--- config.mk ---
export PLATFORM = asap7
export DESIGN_NAME = text_line_buffer
export DESIGN_NICKNAME = d
export VERILOG_FILES = /design/src/rtl/text_line_buffer.sv
export SDC_FILE = /design/constraint.sdc
export NUM_CORES = 1
export LEC_CHECK = 0
export BUFFER_PORTS_ARGS = -buffer_cell BUFx4_ASAP7_75t_R
export CELL_PAD_IN_SITES_DETAIL_PLACEMENT = 1
export CELL_PAD_IN_SITES_GLOBAL_PLACEMENT = 1
export CORE_MARGIN = 1
export CORE_UTILIZATION = 32
export CORNER = TC
export CTS_BUF_LIST = BUFx16f_ASAP7_75t_R
export CTS_CLUSTER_SIZE = 12
export DETAILED_ROUTE_END_ITERATION = 16
export PLACE_DENSITY_LB_ADDON = 0.12
export RECOVER_POWER = 100
export SYNTH_ARGS = -nofsm -noshare
export SYNTH_HDL_FRONTEND = slang
export SYNTH_SLANG_ARGS = --single-unit
--- constraint.sdc ---
# times in ps, capacitances in fF
create_clock -name pixel_clk_in -period 630 [get_ports pixel_clk_in]
set_input_delay 31.5 -clock pixel_clk_in [delete_from_list [all_inputs] [get_ports pixel_clk_in]]
set_output_delay 31.5 -clock pixel_clk_in [all_outputs]
set_load 2 [all_outputs]
--- src/rtl/text_line_buffer.sv ---
// ---------------------------------------------------------------------------
// text_line_buffer
//
// Holds one line of up to MAX_LEN typed letters (5-bit codes, 1=A .. 26=Z)
// and, for every pixel, tells the downstream sprite renderer which letter and
// glyph cell origin cover the current hcount/vcount.
//
// Optional feature macro: CURSOR_BLINK_EN
//   Adds output cursor_out, an underline cursor shown in the cell just past
//   the last letter on the bottom three rows of the line. It blinks with the
//   MSB of a 5-bit frame counter.
//
// Ports
//   pixel_clk_in   in   pixel clock
//   rst_n_in       in   asynchronous reset, active low
//   char_valid_in  in   letter offered on char_in
//   char_in[4:0]   in   letter code (only 1..26 are stored)
//   char_ready_out out  push accepted when char_valid_in && char_ready_out
//   backspace_in   in   single-cycle pulse, delete last letter
//   clear_in       in   single-cycle pulse, erase whole line (MAX_LEN cycles)
//   hcount_in      in   current pixel column
//   vcount_in      in   current pixel row
//   letter_out     out  letter for renderer, 0 = blank
//   x_out          out  glyph cell left edge
//   y_out          out  glyph cell top edge
//   hcount_out     out  hcount_in delayed 2 cycles
//   vcount_out     out  vcount_in delayed 2 cycles
//   cursor_out     out  cursor pixel flag (CURSOR_BLINK_EN only)
//   length_out     out  number of stored letters
//   full_out       out  length_out == MAX_LEN
// ---------------------------------------------------------------------------
module text_line_buffer #(
    parameter int MAX_LEN = 8,
    parameter int CELL_W  = 38,
    parameter int CELL_H  = 45,
    parameter int X0      = 100,
    parameter int Y0      = 200
) (
    input  logic                           pixel_clk_in,
    input  logic                           rst_n_in,
    input  logic                           char_valid_in,
    input  logic [4:0]                     char_in,
    output logic                           char_ready_out,
    input  logic                           backspace_in,
    input  logic                           clear_in,
    input  logic [10:0]                    hcount_in,
    input  logic [9:0]                     vcount_in,
    output logic [4:0]                     letter_out,
    output logic [10:0]                    x_out,
    output logic [9:0]                     y_out,
    output logic [10:0]                    hcount_out,
    output logic [9:0]                     vcount_out,
`ifdef CURSOR_BLINK_EN
    output logic                           cursor_out,
`endif
    output logic [$clog2(MAX_LEN+1)-1:0]   length_out,
    output logic                           full_out
);

    localparam int LW = $clog2(MAX_LEN + 1);
    localparam int KW = $clog2(MAX_LEN);

    localparam logic [10:0] ROW_LO = 11'(Y0);
    localparam logic [10:0] ROW_HI = 11'(Y0 + CELL_H);

    typedef enum logic {S_IDLE = 1'b0, S_CLEARING = 1'b1} state_t;

    state_t          r_state;
    state_t          w_state_next;
    logic [KW-1:0]   r_wipe;
    logic            r_alive;      // low only until the first edge after reset
    logic [LW-1:0]   r_len;
    logic [4:0]      r_entry [MAX_LEN];

    logic            w_idle;
    logic            w_clearing;
    logic            w_ready;
    logic            w_full;
    logic            w_wipe_last;
    logic            w_clear_go;
    logic            w_store;
    logic            w_bksp;
    logic            w_code_ok;

    // -----------------------------------------------------------------------
    // Edit FSM: state register / next state / outputs
    // -----------------------------------------------------------------------
    always_ff @(posedge pixel_clk_in or negedge rst_n_in) begin
        if (!rst_n_in) begin
            r_state <= S_IDLE;
        end else begin
            r_state <= w_state_next;
        end
    end

    always_comb begin
        w_state_next = r_state;
        case (r_state)
            S_IDLE:     if (r_alive && clear_in) w_state_next = S_CLEARING;
            S_CLEARING: if (w_wipe_last)         w_state_next = S_IDLE;
            default:                             w_state_next = S_IDLE;
        endcase
    end

    always_comb begin
        w_idle     = r_alive && (r_state == S_IDLE);
        w_clearing = (r_state == S_CLEARING);
        w_ready    = w_idle && !w_full && !backspace_in && !clear_in;
    end

    assign char_ready_out = w_ready;
    assign w_full         = (r_len == LW'(MAX_LEN));
    assign full_out       = w_full;
    assign length_out     = r_len;
    assign w_wipe_last    = (r_wipe == KW'(MAX_LEN - 1));
    assign w_clear_go     = w_idle && clear_in;
    assign w_code_ok      = (char_in != 5'd0) && (char_in <= 5'd26);
    // Invalid codes still complete the handshake but are not stored.
    assign w_store        = char_valid_in && w_ready && w_code_ok;
    assign w_bksp         = w_idle && !clear_in && backspace_in && (r_len != '0);

    always_ff @(posedge pixel_clk_in or negedge rst_n_in) begin
        if (!rst_n_in) begin
            r_alive <= 1'b0;
            r_wipe  <= '0;
            r_len   <= '0;
        end else begin
            r_alive <= 1'b1;
            if (w_clear_go) begin
                r_wipe <= '0;
            end else if (w_clearing) begin
                r_wipe <= r_wipe + KW'(1);
            end

            if (w_clearing && w_wipe_last) begin
                r_len <= '0;
            end else if (w_store) begin
                r_len <= r_len + LW'(1);
            end else if (w_bksp) begin
                r_len <= r_len - LW'(1);
            end
        end
    end

    // One register per stored letter; each decodes its own write conditions.
    generate
        for (genvar gi = 0; gi < MAX_LEN; gi++) begin : g_entry
            always_ff @(posedge pixel_clk_in or negedge rst_n_in) begin
                if (!rst_n_in) begin
                    r_entry[gi] <= 5'd0;
                end else if (w_clearing && (r_wipe == KW'(gi))) begin
                    r_entry[gi] <= 5'd0;
                end else if (w_store && (r_len == LW'(gi))) begin
                    r_entry[gi] <= char_in;
                end else if (w_bksp && (r_len == LW'(gi + 1))) begin
                    r_entry[gi] <= 5'd0;
                end
            end
        end
    endgenerate

    // -----------------------------------------------------------------------
    // Display stage 1: row test and parallel cell comparators
    // -----------------------------------------------------------------------
    logic [MAX_LEN-1:0] w_hit;
    logic [KW-1:0]      w_k;
    logic               w_in_cell;
    logic [10:0]        w_cell_x;
    logic               w_in_row;

    generate
        for (genvar gi = 0; gi < MAX_LEN; gi++) begin : g_cmp
            localparam logic [11:0] C_LO = 12'(X0 + gi * CELL_W);
            localparam logic [11:0] C_HI = 12'(X0 + (gi + 1) * CELL_W);
            assign w_hit[gi] = ({1'b0, hcount_in} >= C_LO) &&
                               ({1'b0, hcount_in} <  C_HI);
        end
    endgenerate

    // Cells are disjoint, so at most one hit bit is set.
    always_comb begin
        w_k       = '0;
        w_in_cell = 1'b0;
        w_cell_x  = 11'(X0);
        for (int i = 0; i < MAX_LEN; i++) begin
            if (w_hit[i]) begin
                w_k       = KW'(i);
                w_in_cell = 1'b1;
                w_cell_x  = 11'(X0 + i * CELL_W);
            end
        end
    end

    assign w_in_row = ({1'b0, vcount_in} >= ROW_LO) && ({1'b0, vcount_in} < ROW_HI);

    logic          r_s1_row;
    logic          r_s1_cell;
    logic [KW-1:0] r_s1_k;
    logic [10:0]   r_s1_x;
    logic [10:0]   r_s1_h;
    logic [9:0]    r_s1_v;

    always_ff @(posedge pixel_clk_in or negedge rst_n_in) begin
        if (!rst_n_in) begin
            r_s1_row  <= 1'b0;
            r_s1_cell <= 1'b0;
            r_s1_k    <= '0;
            r_s1_x    <= '0;
            r_s1_h    <= '0;
            r_s1_v    <= '0;
        end else begin
            r_s1_row  <= w_in_row;
            r_s1_cell <= w_in_cell;
            r_s1_k    <= w_k;
            r_s1_x    <= w_cell_x;
            r_s1_h    <= hcount_in;
            r_s1_v    <= vcount_in;
        end
    end

    // -----------------------------------------------------------------------
    // Display stage 2: letter lookup against the current buffer state
    // -----------------------------------------------------------------------
    logic [4:0]  w_sel;
    logic        w_vis;
    logic [4:0]  r_letter;
    logic [10:0] r_x;
    logic [9:0]  r_y;
    logic [10:0] r_h2;
    logic [9:0]  r_v2;

    always_comb begin
        w_sel = 5'd0;
        for (int i = 0; i < MAX_LEN; i++) begin
            if (r_s1_k == KW'(i)) w_sel = r_entry[i];
        end
    end

    assign w_vis = r_s1_row && r_s1_cell && (LW'(r_s1_k) < r_len);

    always_ff @(posedge pixel_clk_in or negedge rst_n_in) begin
        if (!rst_n_in) begin
            r_letter <= '0;
            r_x      <= '0;
            r_y      <= '0;
            r_h2     <= '0;
            r_v2     <= '0;
        end else begin
            r_letter <= w_vis ? w_sel : 5'd0;
            r_x      <= w_vis ? r_s1_x : 11'(X0);
            r_y      <= 10'(Y0);
            r_h2     <= r_s1_h;
            r_v2     <= r_s1_v;
        end
    end

    assign letter_out = r_letter;
    assign x_out      = r_x;
    assign y_out      = r_y;
    assign hcount_out = r_h2;
    assign vcount_out = r_v2;

`ifdef CURSOR_BLINK_EN
    // -----------------------------------------------------------------------
    // Blinking underline cursor in the first empty cell
    // -----------------------------------------------------------------------
    localparam logic [10:0] CUR_LO = 11'(Y0 + CELL_H - 3);

    logic       r_s1_crow;
    logic [4:0] r_frame;
    logic       r_cursor;

    always_ff @(posedge pixel_clk_in or negedge rst_n_in) begin
        if (!rst_n_in) begin
            r_s1_crow <= 1'b0;
            r_frame   <= '0;
            r_cursor  <= 1'b0;
        end else begin
            r_s1_crow <= ({1'b0, vcount_in} >= CUR_LO) && ({1'b0, vcount_in} < ROW_HI);
            if ((hcount_in == 11'd0) && (vcount_in == 10'd0)) begin
                r_frame <= r_frame + 5'd1;
            end
            r_cursor  <= !w_full && r_s1_cell && (LW'(r_s1_k) == r_len) &&
                         r_s1_crow && r_frame[4];
        end
    end

    assign cursor_out = r_cursor;
`endif

endmodule

==> qor.csv, run 1 <==
metric;value;unit
grt_pass1_vias;5416;
drv_cap;0;
grt_max_degree;68;
cp.depth;5;
synth_top_area_share;54.3;%
synth.area.top_cells;DFFASRHQNx1, INVx1, AO21x1;
post-cts-setup-buffers;0;
tightest_slew;295;ps
grt_pass1_wl;2890;um
synth_area_leader_cell;DFFASRHQNx1;
cts-htree-levels;4;
synthCells;554;
critical-path-top-delay-family;simple AND/OR/NAND/NOR gates;
slew_violations;0;
place_congestion;0.558;
period_share;58.3;%
hp-class;primary input to flip-flop;
p_per_area;6230;nW/um^2
drive_above_1_share;27.1;%
dieWidth;17.9;um
drc;0;
coreArea;249;um^2
dpl.hpwl;1360;um
die_area;321;um^2
slew_headroom;7.92;%
synthTopCellsByCount;INVx1, DFFASRHQNx1, BUFx2;
syn_to_final_growth;27.6;%
fillers;1530;
p_leak;75.7;nW
synth_most_common_cell;INVx1;
ff2ff_path_depth;5;
whs;3.19;ps
n_antenna_cell;0;
period_minus_slack;367;ps
path_class;flip-flop to flip-flop;
worst_setup_path_end_kind;flip-flop;
wirelength;1850;um
cp_max_fo;10;
startpoint_type;flip-flop;
cts_resized;0;
clk_pin_slew;13;ps
clk_latency;60;ps
timing.fmax;2720;MHz
die_h;17.9;um
ys_warn_count;1;
nets;798;
ys_types;38;
grt_usage;7.15;%
vias;5691;
rows;58;
clock_path_buffers;2;
clock_sinks;116;
crit_slowest_cell;DFFASRHQNx1;
ys_seq_area_share;54.3;%
synth_area;81.0;um^2
cts_made_buffers;17;
fin_worst_skew;6.70;ps
cts_root_buffer;BUFx16f;
holdPathStages;2;
vias_per_cell;6.35;
crit_buf_inv;1;
r2r_slack;263;ps
start_util;32.6;%
yosys_register_bits;116;
hold_buffers;33;
finalSetupViolCount;0;
drt_iter0_drc;112;
antenna_left;0;
numPortBuffers;73;
hold_viol;0;
dr.pass1.iters;5;
slowest_delay;82;ps
synthFlopType;DFFASRHQNx1;
async_flop_share;100;%
routedWlPerCell;2.06;um
grt_overflow;0;
crit_arrival;406;ps
critPathRequiredTime;669;ps
path_cells;INVx1, OR4x1, OR3x1, NOR2x1, AO22x2;
status;complete, no violations;
finalSetupTns;0;ps
tritoncts;done;
rsz0062_at_grt;false;
peakVddDrop;3070;uV
io_pins;84;
post_synth.cell_area_avg;0.146;um^2
-- worst register-to-register path, stage by stage, from the launching register on --
cell and delay, ps:
DFFASRHQNx1 82, INVx1 47, OR4x1 75, OR3x1 71
NOR2x1 39, AO22x2 32
-- cells in the final DEF, fill, tap and decap left out, types with 4 or more instances in the layout --
cell,count
AOI21x1,6
BUFx16f,17
AO32x1,13
NOR2x1,21
INVx4,4
AND4x1,14
AND3x1,32
TIELOx1,10
AO22x2,15
AND2x2,13
OA211x2,13
AOI211x1,4
OR5x1,5
NAND2x1,28
TIEHIx1,117
OA21x2,12
AO21x1,33
OR2x2,10
OR3x1,26
DFFASRHQNx1,116
INVx1,120
BUFx4,70
BUFx2,39
OR4x1,11
-- state kept, by name (all words and copies together) (netlist names) --
name,count
r_s1_k,3
hcount_out,11
r_s1_row,1
r_wipe,3
r_s1_cell,1
letter_out,5
r_state,1
r_s1_h,11
length_out,4
r_s1_x,7
y_out,1
vcount_out,10
r_entry,40
r_s1_v,10
x_out,8
-- cells by family (layout without fill, tap and decap cells) --
group | count (synthesis) | in the layout | share of synthesized area, %
buffers and inverters | 160 | 261 | 10.5
AND/OR/NAND/NOR | 166 | 166 | 19.0
other | 2 | 127 | 0.108
AO/OA/AOI/OAI | 109 | 109 | 16.0
XOR/XNOR | 1 | 1 | 0.198
flip-flops | 116 | 116 | 54.3
-- worst paths after layout --
kind | from | endpoint
setup reg to reg | r_state | r_entry[9]
min in group asynchronous | rst_n_in | y_out[3]
max in group asynchronous | rst_n_in | r_s1_row
hold / removal | hcount_in[4] | r_s1_h[4]
hold reg to reg | r_s1_v[5] | vcount_out[5]
setup / recovery | r_state | r_entry[9]
-- where the power goes --
| group | switching [mW] | total [mW] | internal (mW) | leakage [nW] |
|---|---|---|---|---|
| Sequential | 0.0224 | 0.196 | 0.173 | 18.7 |
| Combinational | 0.0786 | 0.134 | 0.0556 | 46.7 |
| Clock | 0.119 | 0.314 | 0.196 | 10.3 |
| Total | 0.220 | 0.644 | 0.424 | 75.7 |
-- metrics by stage --
| stage | total power, mW | utilization [%] | cell area, um^2 | setup WS (ps) | instances |
|---|---|---|---|---|---|
| after CTS | 0.650 | 41.6 | 103 | 283 | 894 |
| after global placement | 0.329 | 37.9 | 94.3 | 287 | 829 |
| final | 0.644 | 41.6 | 103 | 263 | 896 |
| after detailed placement | 0.330 | 37.9 | 94.3 | 289 | 829 |
| after global routing | 0.665 | 41.6 | 103 | 250 | 896 |
| after floorplan | 0.302 | - | 86.5 | 351 | 679 |
-- layout make-up --
class / count / area, um^2 / share of cell area [%]
Sequential cell: 116 / 44.0 / 42.5
Multi-Input combinational cell: 276 / 28.5 / 27.5
Timing Repair Buffer: 109 / 9.99 / 9.66
Tie cell: 127 / 5.55 / 5.37
Clock buffer: 17 / 5.45 / 5.27
Inverter: 120 / 5.25 / 5.07
Tap cell: 116 / 3.38 / 3.27
Clock inverter: 15 / 1.34 / 1.30
-- metal layers --
metal	wire length (um)	vias up	share of wire, %	track usage (%)
M5	50	0	2.7	1.98
M2	761	3248	41	16.4
M3	910	260	49	14.1
M4	124	59	6.7	2.69
M7	0	-	0	0
M6	0	0	0	0
M1	-	2124	-	-
Power figures use the tool's default switching activity.
==> run 2, diff against run 1 <==
--- a/config.mk
+++ b/config.mk
@@ -5,6 +5,7 @@
 export SDC_FILE = /design/constraint.sdc
 export NUM_CORES = 1
 export LEC_CHECK = 0
+export ABC_AREA = 1
 export BUFFER_PORTS_ARGS = -buffer_cell BUFx4_ASAP7_75t_R
 export CELL_PAD_IN_SITES_DETAIL_PLACEMENT = 1
 export CELL_PAD_IN_SITES_GLOBAL_PLACEMENT = 1
==> constraint.sdc (replaced) <==
# times in ps, capacitances in fF
create_clock -name pixel_clk_in -period 295 [get_ports pixel_clk_in]
set_input_delay 14.75 -clock pixel_clk_in [delete_from_list [all_inputs] [get_ports pixel_clk_in]]
set_output_delay 14.75 -clock pixel_clk_in [all_outputs]
set_load 2 [all_outputs]
==> qor.csv, run 2 <==
metric;value;unit
async_flop_share;100;%
largest_register_ffs;40;
tritoncts;done;
synthAdderAreaFrac;0;%
p_per_area;14700;nW/um^2
dieWidth;18.3;um
die_h;18.3;um
synthSimpleGateAreaFrac;24.4;%
fin_worst_skew;6.40;ps
synth-xor-area-share;0.940;%
synth_area;85.3;um^2
min-delay-start;vcount_in[3];
dpl.hpwl;1410;um
peakVddDrop;6280;uV
finalInstanceArea;113;um^2
placed_area;101;um^2
path_class;flip-flop to flip-flop;
grt_pass1_wl;3060;um
drt_iter0_drc;95;
critPathRequiredTime;331;ps
clock_path_buffers;2;
numPortBuffers;73;
mostFrequentLayoutCells;TIEHIx1, DFFASRHQNx1, INVx1;
synth.area.top_cells;DFFASRHQNx1, OAI21x1, NAND2x1;
wl_m2;751;um
synthTopCellsByCount;DFFASRHQNx1, INVx1, NAND2x1;
finalSetupViolCount;0;
layout_commonest_cell;TIEHIx1;
rsz0062_at_grt;false;
route.m3.wl;970;um
synthCells;578;
slew_violations;0;
crit_buf_inv;3;
synth_most_common_cell;DFFASRHQNx1;
p_leak;82.9;nW
r2r_start;length_out[3];
grt_usage;7.13;%
vias;5790;
antenna_left;0;
n_antenna_cell;0;
slowest_delay;73;ps
post_synth.cell_area_avg;0.148;um^2
status;complete, no violations;
synth_compound_area_share;14.2;%
crit_arrival;317;ps
grt_max_degree;42;
die_area;336;um^2
io_pins;84;
synth_top_area_share;51.5;%
crit_slowest_cell;DFFASRHQNx1;
cts-htree-levels;4;
wirelength;1880;um
drive_above_1_share;25.7;%
nets;877;
worst_setup_path_end_kind;flip-flop;
coreArea;263;um^2
yosys_register_bits;116;
place_congestion;0.542;
start_util;32.4;%
vias_per_cell;5.91;
cp_max_fo;5;
cts_root_buffer;BUFx16f;
r2r_end;r_entry[8];
grt_pass1_vias;5954;
ys_types;34;
grt_overflow;0;
fillers;1652;
drv_cap;0;
clk_pin_slew;12;ps
rows;60;
r2r_slack;14;ps
ys_seq_area_share;51.5;%
cts_made_buffers;17;
finalSetupTns;0;ps
hold_viol;0;
clk_latency;60;ps
clock_sinks;116;
endpoint;r_entry[8];
path_cells;BUFx2, INVx1, NOR2x1, AND3x1, INVx1, NOR2x1, NAND2x1, OAI21x1;
synth_area_leader_cell;DFFASRHQNx1;
synth_comb_area_leader;simple AND/OR/NAND/NOR gates;
period_share;95.4;%
hp-class;primary input to flip-flop;
critical-path-top-delay-family;simple AND/OR/NAND/NOR gates;
ff2ff_path_depth;8;
ys_warn_count;1;
cp.depth;8;
period_minus_slack;281;ps
slew_headroom;43.1;%
critPathLaunch;length_out[3];
regMostFlops;r_entry;
synthFlopType;DFFASRHQNx1;
routedWlPerCell;1.92;um
startpoint_type;flip-flop;
drc;0;
power;1.66;mW
dr.pass1.iters;4;
tightest_slew;182;ps
m4_wirelength;108;um
timing.fmax;3550;MHz
syn_to_final_growth;32.4;%
==> run 2: logic make-up (layout without fill, tap and decap cells) <==
| family | count (synthesis) | after routing |
|---|---|---|
| flip-flops | 116 | 116 |
| other | 2 | 127 |
| XOR/XNOR | 5 | 5 |
| buffers and inverters | 135 | 291 |
| AND/OR/NAND/NOR | 215 | 215 |
| AO/OA/AOI/OAI | 105 | 105 |
==> run 2: area by class of cell <==
cell class | instances | area (um^2) | area share, %
tie | 127 | 5.55 | 4.91
clock buffer | 17 | 5.45 | 4.82
multi-input combinational | 325 | 33.8 | 29.9
sequential | 116 | 44.0 | 38.9
tap | 120 | 3.50 | 3.10
timing repair buffer | 164 | 14.5 | 12.8
inverter | 95 | 4.16 | 3.68
clock inverter | 15 | 2.14 | 1.90
==> run 2: through the flow <==
| stage | worst slack (ps) | cells | hold WS, ps | util (%) |
|---|---|---|---|---|
| 6_report | 13.7 | 979 | 2.14 | 42.9 |
| 5_1_grt | 4.37 | 979 | 0.465 | 42.9 |
| 4_1_cts | 6.99 | 974 | 0.0125 | 42.9 |
| 3_5_place_dp | 6.79 | 887 | 27.3 | 38.5 |
| 3_3_place_gp | 12.2 | 887 | 27.2 | 38.5 |
| 2_1_floorplan | 6.99 | 703 | -6.41 | - |
==> run 2: worst min path at each step <==
| stage | endpoint | slack [ps] | depth (start not counted) |
|---|---|---|---|
| 3_5_place_dp | r_s1_h[0] | 27 | 1 |
| 5_1_grt | r_s1_v[3] | 0.5 | 3 |
| 4_1_cts | r_s1_v[8] | 0.01 | 3 |
| 6_report | r_s1_v[3] | 2 | 3 |
| 3_3_place_gp | r_s1_h[0] | 27 | 1 |
| 2_1_floorplan | hcount_out[0] | -6 | 0 |
==> run 2: layer usage <==
layer  up-vias  part of all wire, %  global-route usage, %
M2        3250                   40                   16.0
M1        2252                    -                      -
M7           -                    0                      0
M4          58                  5.7                   2.07
M6           0                    0                      0
M5           2                  2.8                   2.14
M3         228                   52                   14.6
==> run 2: tightest hold or removal path: cells and delay by family <==
| family | cells | cell delay (ps) |
|---|---|---|
| buffers and inverters | 3 | 59 |
==> run 2: where the power goes <==
group / internal (mW) / total [mW] / leakage (nW) / switching (mW)
Combinational: 0.191 / 0.469 / 53.4 / 0.278
Clock: 0.423 / 0.691 / 10.6 / 0.268
Sequential: 0.442 / 0.499 / 19.0 / 0.0569
Total: 1.06 / 1.66 / 82.9 / 0.603
==> run 2: what timing repair did <==
| action | 4_1_cts | 5_1_grt |
|---|---|---|
| setup buffers | 0 | 5 |
| endpoints found under the setup margin | 0 | 37 |
| hold buffers | 55 | 0 |
| hold endpoints to repair | 62 | 0 |
| resized for setup | 0 | 0 |
==> run 3, diff against run 2 <==
--- a/config.mk
+++ b/config.mk
@@ -15,8 +15,10 @@
 export CTS_BUF_LIST = BUFx16f_ASAP7_75t_R
 export CTS_CLUSTER_SIZE = 12
 export DETAILED_ROUTE_END_ITERATION = 16
+export MAX_ROUTING_LAYER = M5
 export PLACE_DENSITY_LB_ADDON = 0.12
 export RECOVER_POWER = 100
+export REMOVE_ABC_BUFFERS = 1
 export SYNTH_ARGS = -nofsm -noshare
 export SYNTH_HDL_FRONTEND = slang
 export SYNTH_SLANG_ARGS = --single-unit
==> qor.csv, run 3 (synthesis results as in run 2) <==
metric;value;unit
timing.fmax;3470;MHz
drive_above_1_share;26.3;%
io_pins;84;
startpoint_type;flip-flop;
grt_max_degree;35;
clock_sinks;116;
tritoncts;done;
fin_worst_skew;13.8;ps
final_util;43.1;%
nets;881;
cts_made_buffers;17;
path_class;flip-flop to flip-flop;
clk_pin_slew;12;ps
finalSetupViolCount;0;
antenna_left;0;
rows;60;
largest_register_ffs;40;
drv_cap;0;
p_leak;82.8;nW
numPortBuffers;73;
vias_per_cell;6.05;
dieWidth;18.3;um
status;complete, no violations;
start_util;32.4;%
drt_iter0_drc;91;
period_share;97.6;%
clk_latency;67;ps
finalSetupTns;0;ps
n_antenna_cell;0;
cts_root_buffer;BUFx16f;
grt_pass1_vias;5958;
worst_setup_path_end_kind;flip-flop;
crit_arrival;323;ps
mostFrequentLayoutCells;TIEHIx1, DFFASRHQNx1, INVx1;
hp-class;primary input to flip-flop;
grt_usage;9.51;%
clock_path_buffers;2;
die_area;336;um^2
critPathRequiredTime;330;ps
peakVddDrop;6600;uV
hold_viol;0;
slew_headroom;46.3;%
grt_pass1_wl;3120;um
r2r_start;length_out[3];
dpl.hpwl;1440;um
period_minus_slack;288;ps
wirelength;1960;um
coreArea;263;um^2
cts-htree-levels;4;
routedWlPerCell;2.00;um
cp_max_fo;5;
r2r_end;r_entry[6];
hold_end;r_entry[26];
grt_overflow;0;
slew_violations;0;
tightest_slew;172;ps
layout_commonest_cell;TIEHIx1;
dr.pass1.iters;4;
min-delay-start;char_in[1];
ff2ff_path_depth;8;
die_h;18.3;um
rsz0062_at_grt;true;
place_congestion;0.599;
r2r_slack;7;ps
p_per_area;14600;nW/um^2
vias;5943;
holdPathStages;4;
regMostFlops;r_entry;
cts_resized;0;
drc;0;
syn_to_final_growth;33.0;%
run 3: cell types whose count changed in the layout (fill, tap and decap cells not counted), sizes merged:
cell / delta
CKINVDC: +1
BUF: +4
INV: -1
run 3: what timing repair did:
| item | 4_1_cts | 5_1_grt |
|---|---|---|
| hold buffers | 62 | 3 |
| endpoints found under the hold margin | 87 | 4 |
| setup endpoints to repair | 0 | 39 |
| setup buffers | 0 | 3 |
run 3: where the power goes:
part | switching (mW) | internal (mW)
registers | 0.0540 | 0.442
clock network | 0.268 | 0.423
logic | 0.282 | 0.191
total | 0.604 | 1.06
run 3: area by class of cell:
class	count	area, um^2
multi-input cells	325	33.8
fillers	1643	150
tie cells	127	5.55
flip-flops and latches	116	44.0
well taps	120	3.50
clock inverters	15	2.33
inverters	95	4.20
clock buffers	17	5.45
repair buffers	168	14.7
run 3: worst max path at each step:
stage | start | slack, ps | cells past startpoint | end
after global routing | y_out[3] | -1 | 7 | r_entry[2]
final | length_out[3] | 7 | 8 | r_entry[6]
after global placement | y_out[3] | 16 | 7 | r_entry[12]
after floorplan | r_s1_k[1] | -78 | 5 | x_out[2]
after detailed placement | y_out[3] | 11 | 7 | r_entry[13]
after CTS | y_out[3] | 8 | 7 | r_entry[32]
run 3: per-layer routing:
| metal | GRT usage (%) | vias up | wire, um |
|---|---|---|---|
| M7 | - | - | 0 |
| M6 | - | 0 | 0 |
| M5 | 2.24 | 0 | 58 |
| M4 | 1.77 | 68 | 108 |
| M3 | 15.4 | 239 | 1030 |
| M2 | 16.2 | 3376 | 770 |
| M1 | - | 2260 | - |
run 3: metrics by stage:
stage | setup slack [ps] | cell area, um^2 | power (mW) | cells | hold slack (ps)
finish | 7.16 | 113 | 1.66 | 983 | 0.825
global route | -1.24 | 113 | 1.71 | 983 | 0.337
CTS | 7.89 | 113 | 1.67 | 977 | 0.189
detailed placement | 10.6 | 101 | 0.965 | 883 | 27.3
global placement | 15.6 | 101 | 0.959 | 883 | 27.3
floorplan | -77.5 | 87.5 | 0.820 | 663 | -6.41
run 3: worst max-delay path: stages, from the launching register on:
cell         delay (ps)
DFFASRHQNx1          68
BUFx2                36
INVx1                16
NOR2x1               18
AND3x1               35
INVx1                18
NOR2x1               34
NAND2x1              19
OAI21x1              10
